<file path="config.mk">
export PLATFORM = ihp-sg13g2
export DESIGN_NAME = ccc_apb_cfg_master
export DESIGN_NICKNAME = d
export VERILOG_FILES = /design/src/rtl/ccc_apb_cfg_master.sv
export SDC_FILE = /design/constraint.sdc
export NUM_CORES = 1
export LEC_CHECK = 0
export BUFFER_PORTS_ARGS = -buffer_cell sg13g2_buf_2
export CAP_MARGIN = 20
export CORE_MARGIN = 20
export CORE_UTILIZATION = 53
export DETAILED_ROUTE_END_ITERATION = 8
export GPL_TIMING_DRIVEN = 0
export PLACE_DENSITY_LB_ADDON = 0.15
export SYNTH_ARGS = -nofsm -noshare
export SYNTH_HDL_FRONTEND = slang
export SYNTH_SLANG_ARGS = --single-unit
</file>
<file path="constraint.sdc">
create_clock -name PCLK -period 1.3 [get_ports PCLK]
set_input_delay 0 -clock PCLK [delete_from_list [all_inputs] [get_ports PCLK]]
set_output_delay 0 -clock PCLK [all_outputs]
set_load 0.1 [all_outputs]
</file>
<file path="src/rtl/ccc_apb_cfg_master.sv">
// APB3 initiator for the CCC dynamic-configuration port.
// Runs single read/write commands, optionally waiting for LOCK to resettle.
module ccc_apb_cfg_master #(
  parameter int SETTLE_CYC  = 16,
  parameter int STABLE_CYC  = 4,
  parameter int TIMEOUT_CYC = 1024
) (
  input  logic       PCLK,
  input  logic       PRESET,
  input  logic       CMD_VALID,
  output logic       CMD_READY,
  input  logic       CMD_WRITE,
  input  logic [5:0] CMD_ADDR,
  input  logic [7:0] CMD_WDATA,
  input  logic       CMD_WAIT_LOCK,
  output logic       RSP_VALID,
  output logic [7:0] RSP_RDATA,
  output logic       RSP_ERR,
  output logic       BUSY,
  output logic       LOCK_S,
  output logic       PSEL,
  output logic       PENABLE,
  output logic       PWRITE,
  output logic [5:0] PADDR,
  output logic [7:0] PWDATA,
  input  logic [7:0] PRDATA,
  input  logic       LOCK
);

  localparam int CW = $clog2(TIMEOUT_CYC + 1);
  localparam int SW = $clog2(STABLE_CYC + 1);
  localparam logic [CW-1:0] SETTLE_W  = CW'(SETTLE_CYC);
  localparam logic [CW-1:0] TIMEOUT_W = CW'(TIMEOUT_CYC);
  localparam logic [SW-1:0] STABLE_W  = SW'(STABLE_CYC);

  typedef enum logic [2:0] {
    IDLE,
    SETUP,
    ACCESS,
    LOCK_WAIT,
    RESP
  } state_t;

  state_t        state;
  logic          lock_s1;
  logic          lock_s2;
  logic          wait_lock;
  logic [CW-1:0] wait_cnt;
  logic [SW-1:0] stable_cnt;
  logic          lock_ok;
  logic          lock_tmo;

  assign CMD_READY = (state == IDLE);
  assign BUSY      = (state != IDLE);
  assign LOCK_S    = lock_s2;

  // Decisions use the registered counters, one cycle behind the count.
  assign lock_ok  = (wait_cnt >= SETTLE_W) && (stable_cnt == STABLE_W);
  assign lock_tmo = (wait_cnt == TIMEOUT_W);

  always_ff @(posedge PCLK or posedge PRESET) begin
    if (PRESET) begin
      lock_s1 <= 1'b0;
      lock_s2 <= 1'b0;
    end else begin
      lock_s1 <= LOCK;
      lock_s2 <= lock_s1;
    end
  end

  always_ff @(posedge PCLK or posedge PRESET) begin
    if (PRESET) begin
      state      <= IDLE;
      PSEL       <= 1'b0;
      PENABLE    <= 1'b0;
      PWRITE     <= 1'b0;
      PADDR      <= '0;
      PWDATA     <= '0;
      RSP_VALID  <= 1'b0;
      RSP_ERR    <= 1'b0;
      RSP_RDATA  <= '0;
      wait_lock  <= 1'b0;
      wait_cnt   <= '0;
      stable_cnt <= '0;
    end else begin
      RSP_VALID <= 1'b0;
      unique case (state)
        IDLE: begin
          if (CMD_VALID) begin
            PWRITE    <= CMD_WRITE;
            PADDR     <= CMD_ADDR;
            PWDATA    <= CMD_WDATA;
            wait_lock <= CMD_WAIT_LOCK & CMD_WRITE;
            RSP_ERR   <= 1'b0;
            PSEL      <= 1'b1;
            state     <= SETUP;
          end
        end
        SETUP: begin
          PENABLE <= 1'b1;
          state   <= ACCESS;
        end
        ACCESS: begin
          PSEL      <= 1'b0;
          PENABLE   <= 1'b0;
          RSP_RDATA <= PWRITE ? 8'h00 : PRDATA;
          if (PWRITE && wait_lock) begin
            wait_cnt   <= '0;
            stable_cnt <= '0;
            state      <= LOCK_WAIT;
          end else begin
            RSP_VALID <= 1'b1;
            state     <= RESP;
          end
        end
        LOCK_WAIT: begin
          if (!lock_tmo) wait_cnt <= wait_cnt + CW'(1);
          if (!lock_s2) stable_cnt <= '0;
          else if (stable_cnt != STABLE_W) stable_cnt <= stable_cnt + SW'(1);
          if (lock_ok) begin
            RSP_VALID <= 1'b1;
            RSP_ERR   <= 1'b0;
            state     <= RESP;
          end else if (lock_tmo) begin
            RSP_VALID <= 1'b1;
            RSP_ERR   <= 1'b1;
            state     <= RESP;
          end
        end
        RESP: state <= IDLE;
        default: state <= IDLE;
      endcase
    end
  end

endmodule

</file>
==> metrics.cfg <==
[synthesis]
synth_most_common_cell = dfrbpq_1
yosys-top-cells-count = dfrbpq_1, mux2_1, o21ai_1, nor2b_1
synthXorXnorAreaFrac_pct = 1.88
synth_top_cell_by_area = dfrbpq_1
synth_top_area_share_pct = 59.6
synth_comb_area_leader = simple AND/OR/NAND/NOR gates
synthTopCellsByArea = dfrbpq_1, mux2_1, o21ai_1
synth_compound_area_share_pct = 6.34
synth.distinct_cells = 29
ys_warn_count = 1
syn-num-nets = 211
postSynthCellCount = 183
ys_ff_latch = 47
yosys.area_share.simple_pct = 17.9
ys_seq_area_share_pct = 59.6
synth_area_sq_um = 3860
synthMuxAreaShare_pct = 10.8
synth_ff_type = dfrbpq_1
syn_area_per_cell_sq_um = 21.1

[floorplanning]
die_y_um = 125
ioPinCount = 58
core_area_sq_um = 6740
start_util_pct = 57.3
die_area_sq_um = 15700
rows = 21
fp.dieW_um = 125
taps = 0

[cts]
htree_levels = 3
cts_tree = built
cts_made_buffers = 9
cts.path.max_buffers = 2
cts.clk_slew.worst_paths_ns = 0.05
clockRootBuffer = buf_4
cts_num_sinks = 47
clk_latency_ns = 0.23

[worst_setup_path]
slowest_stage = dfrbpq_1
worstPathArrival_ns = 1.34
reg2reg_depth = 6
crit_path_cell_trace = buf_8 > buf_1 > and4_1 > nand3_1 > or3_1 > a21oi_1
worstPathRequired_ns = 1.40
path_max_fanout = 8
slowest_delay_ns = 0.22
crit_type = reg -> reg
endpoint_kind = flop
critPathLaunchType = flop

[cells_and_area]
areaGrowthSynthToFinish_pct = 31.4
fin_nets = 318
postLayoutCoreUtil_pct = 75.3
n_antenna_cell = 0
drive_above_1_share_pct = 28.6
design_area_sq_um = 5080

[drt]
dr.pass1.iters = 4
wl_mm = 7.26
wl_per_cell_um = 24.7
route.metal4.wl_um = 81
num_vias = 1637
drc_errors = 0
antenna_left = 0
metal3RoutedLength_mm = 2.85
wl_metal2_mm = 4.32
via_per_inst = 5.57
drtIter0Drc = 52

[timing]
timing.final.crit_share_pct = 95.2
timing.hold.ws_ns = 0.0318
clock-skew-final_ns = 0.00530
hold_violations = 0
layout_min_cycle_time_ns = 1.24
worstMarginPinSlew_ns = 0.250
finalMaxSlewViolations = 0
tns_ns = 0
fmax_mhz = 808
setup_violations = 0
relSlewSlack_pct = 90.0
drv_fanout = 0

[pwr]
p_leak_nw = 145
powerDensity_nw_per_um2 = 1240
ir_drop_uv = 50700
totalPowerFinal_mw = 6.32

[global_route]
grt_overflow = 0
grt_max_degree = 9
grt_pass1_wl_mm = 11.3
grt_pass1_vias = 1697
grt_use_total_pct = 6.56
antenna_found_initial = 0

[place]
dpl_cell_area_sq_um = 4530
dp_hpwl_mm = 5.35
port-buffer-count = 57
place_congestion = 0.513

[hold_path]
min_path_cells = 3
hold_path.class = in -> reg

[run]
maxCapViolCount = 0

[run_status]
outcome = finished, final reports clean

==> cell families after synthesis <==
logic type / after synthesis
AOI/OAI and AO/OA: 25
xor gates and xnor gates: 5
buffers and inverters: 12
DFF: 47
muxes: 23
and+or+nand+nor: 71
==> critical path, delay by kind of cell (launching register included) <==
kind | cells | cell delay [ns]
flops | 1 | 0.22
compound gates | 1 | 0.07
simple gates | 3 | 0.57
buf+inv | 2 | 0.24
==> flip-flops by register name, indices dropped and copies added, names as in the netlist <==
signal and cells:
LOCK_S 1, PADDR 6, PENABLE 1, PSEL 1
PWDATA 8, PWRITE 1, RSP_ERR 1, RSP_RDATA 8
RSP_VALID 1, lock_s1 1, stable_cnt 3, state 3
wait_cnt 11, wait_lock 1
==> stage by stage <==
step,worst slack (ns),instances
2_1_floorplan,-0.0445,183
3_3_place_gp,-0.0677,240
3_5_place_dp,-0.0554,254
4_1_cts,0.0297,288
5_1_grt,-0.00972,294
6_report,0.0629,294
==> cells in the final DEF (no fill, tap or decap), types with 2 or more instances in the layout <==
master         netlist  layout
buf_1                1      22
inv_1                5       6
dlygate4sd3_1        0      20
nand2b_1             2       2
and2_1               7       7
nand3_1              9       9
or2_1                3       3
dfrbpq_1            47      45
nand4_1              6       6
dfrbpq_2             0       2
nor4_2               3       3
xor2_1               2       2
buf_8                2       3
buf_2                1      60
a22oi_1              2       2
buf_4                3      11
xnor2_1              3       3
nor2b_1             11      11
nor3_1               2       2
nand2_1             10       9
nor2_1              10      10
a21o_1               4       4
nor2b_2              2       2
and4_1               2       2
a21oi_1              3       3
mux2_1              23      23
o21ai_1             16      16
==> final timing paths <==
kind	end	startpoint	slack (ns)
min in group asynchronous	wait_cnt[1]	PRESET	0.26
setup / recovery	wait_cnt[8]	state[1]	0.06
max in group asynchronous	wait_cnt[0]	PRESET	0.79
hold / removal	RSP_RDATA[4]	PRDATA[4]	0.03
hold reg to reg	LOCK_S	lock_s1	0.20
setup reg to reg	wait_cnt[8]	state[1]	0.06
==> per-layer routing <==
metal | GRT usage (%) | share of wire, % | vias up
Metal5 | 0 | 0.069 | -
Metal4 | 0.0299 | 1.1 | 2
Metal3 | 9.54 | 39 | 23
Metal2 | 17.7 | 60 | 716
Metal1 | - | - | 896
==> layout make-up <==
| cell class | count | area [sq um] |
|---|---|---|
| Clock buffer | 14 | 167 |
| Clock inverter | 1 | 5.44 |
| Sequential cell | 47 | 2310 |
| Timing Repair Buffer | 96 | 992 |
| Multi-Input combinational cell | 124 | 1430 |
| Buffer | 7 | 147 |
| Inverter | 5 | 27.2 |
| Fill cell | 275 | 1670 |
==> power breakdown <==
group	switching, mW	internal [mW]
sequential	0.226	2.65
clock	0.306	0.300
combinational	1.97	0.866
total	2.50	3.82
==> timing repair <==
action | CTS | global route
hold endpoints to repair | 18 | 1
hold buffers | 19 | 1
setup endpoints to repair | 7 | 11
gates resized for setup | 1 | 1
pin swaps | 0 | 2
setup buffers | 0 | 5
(Power assumes the default switching activity.)
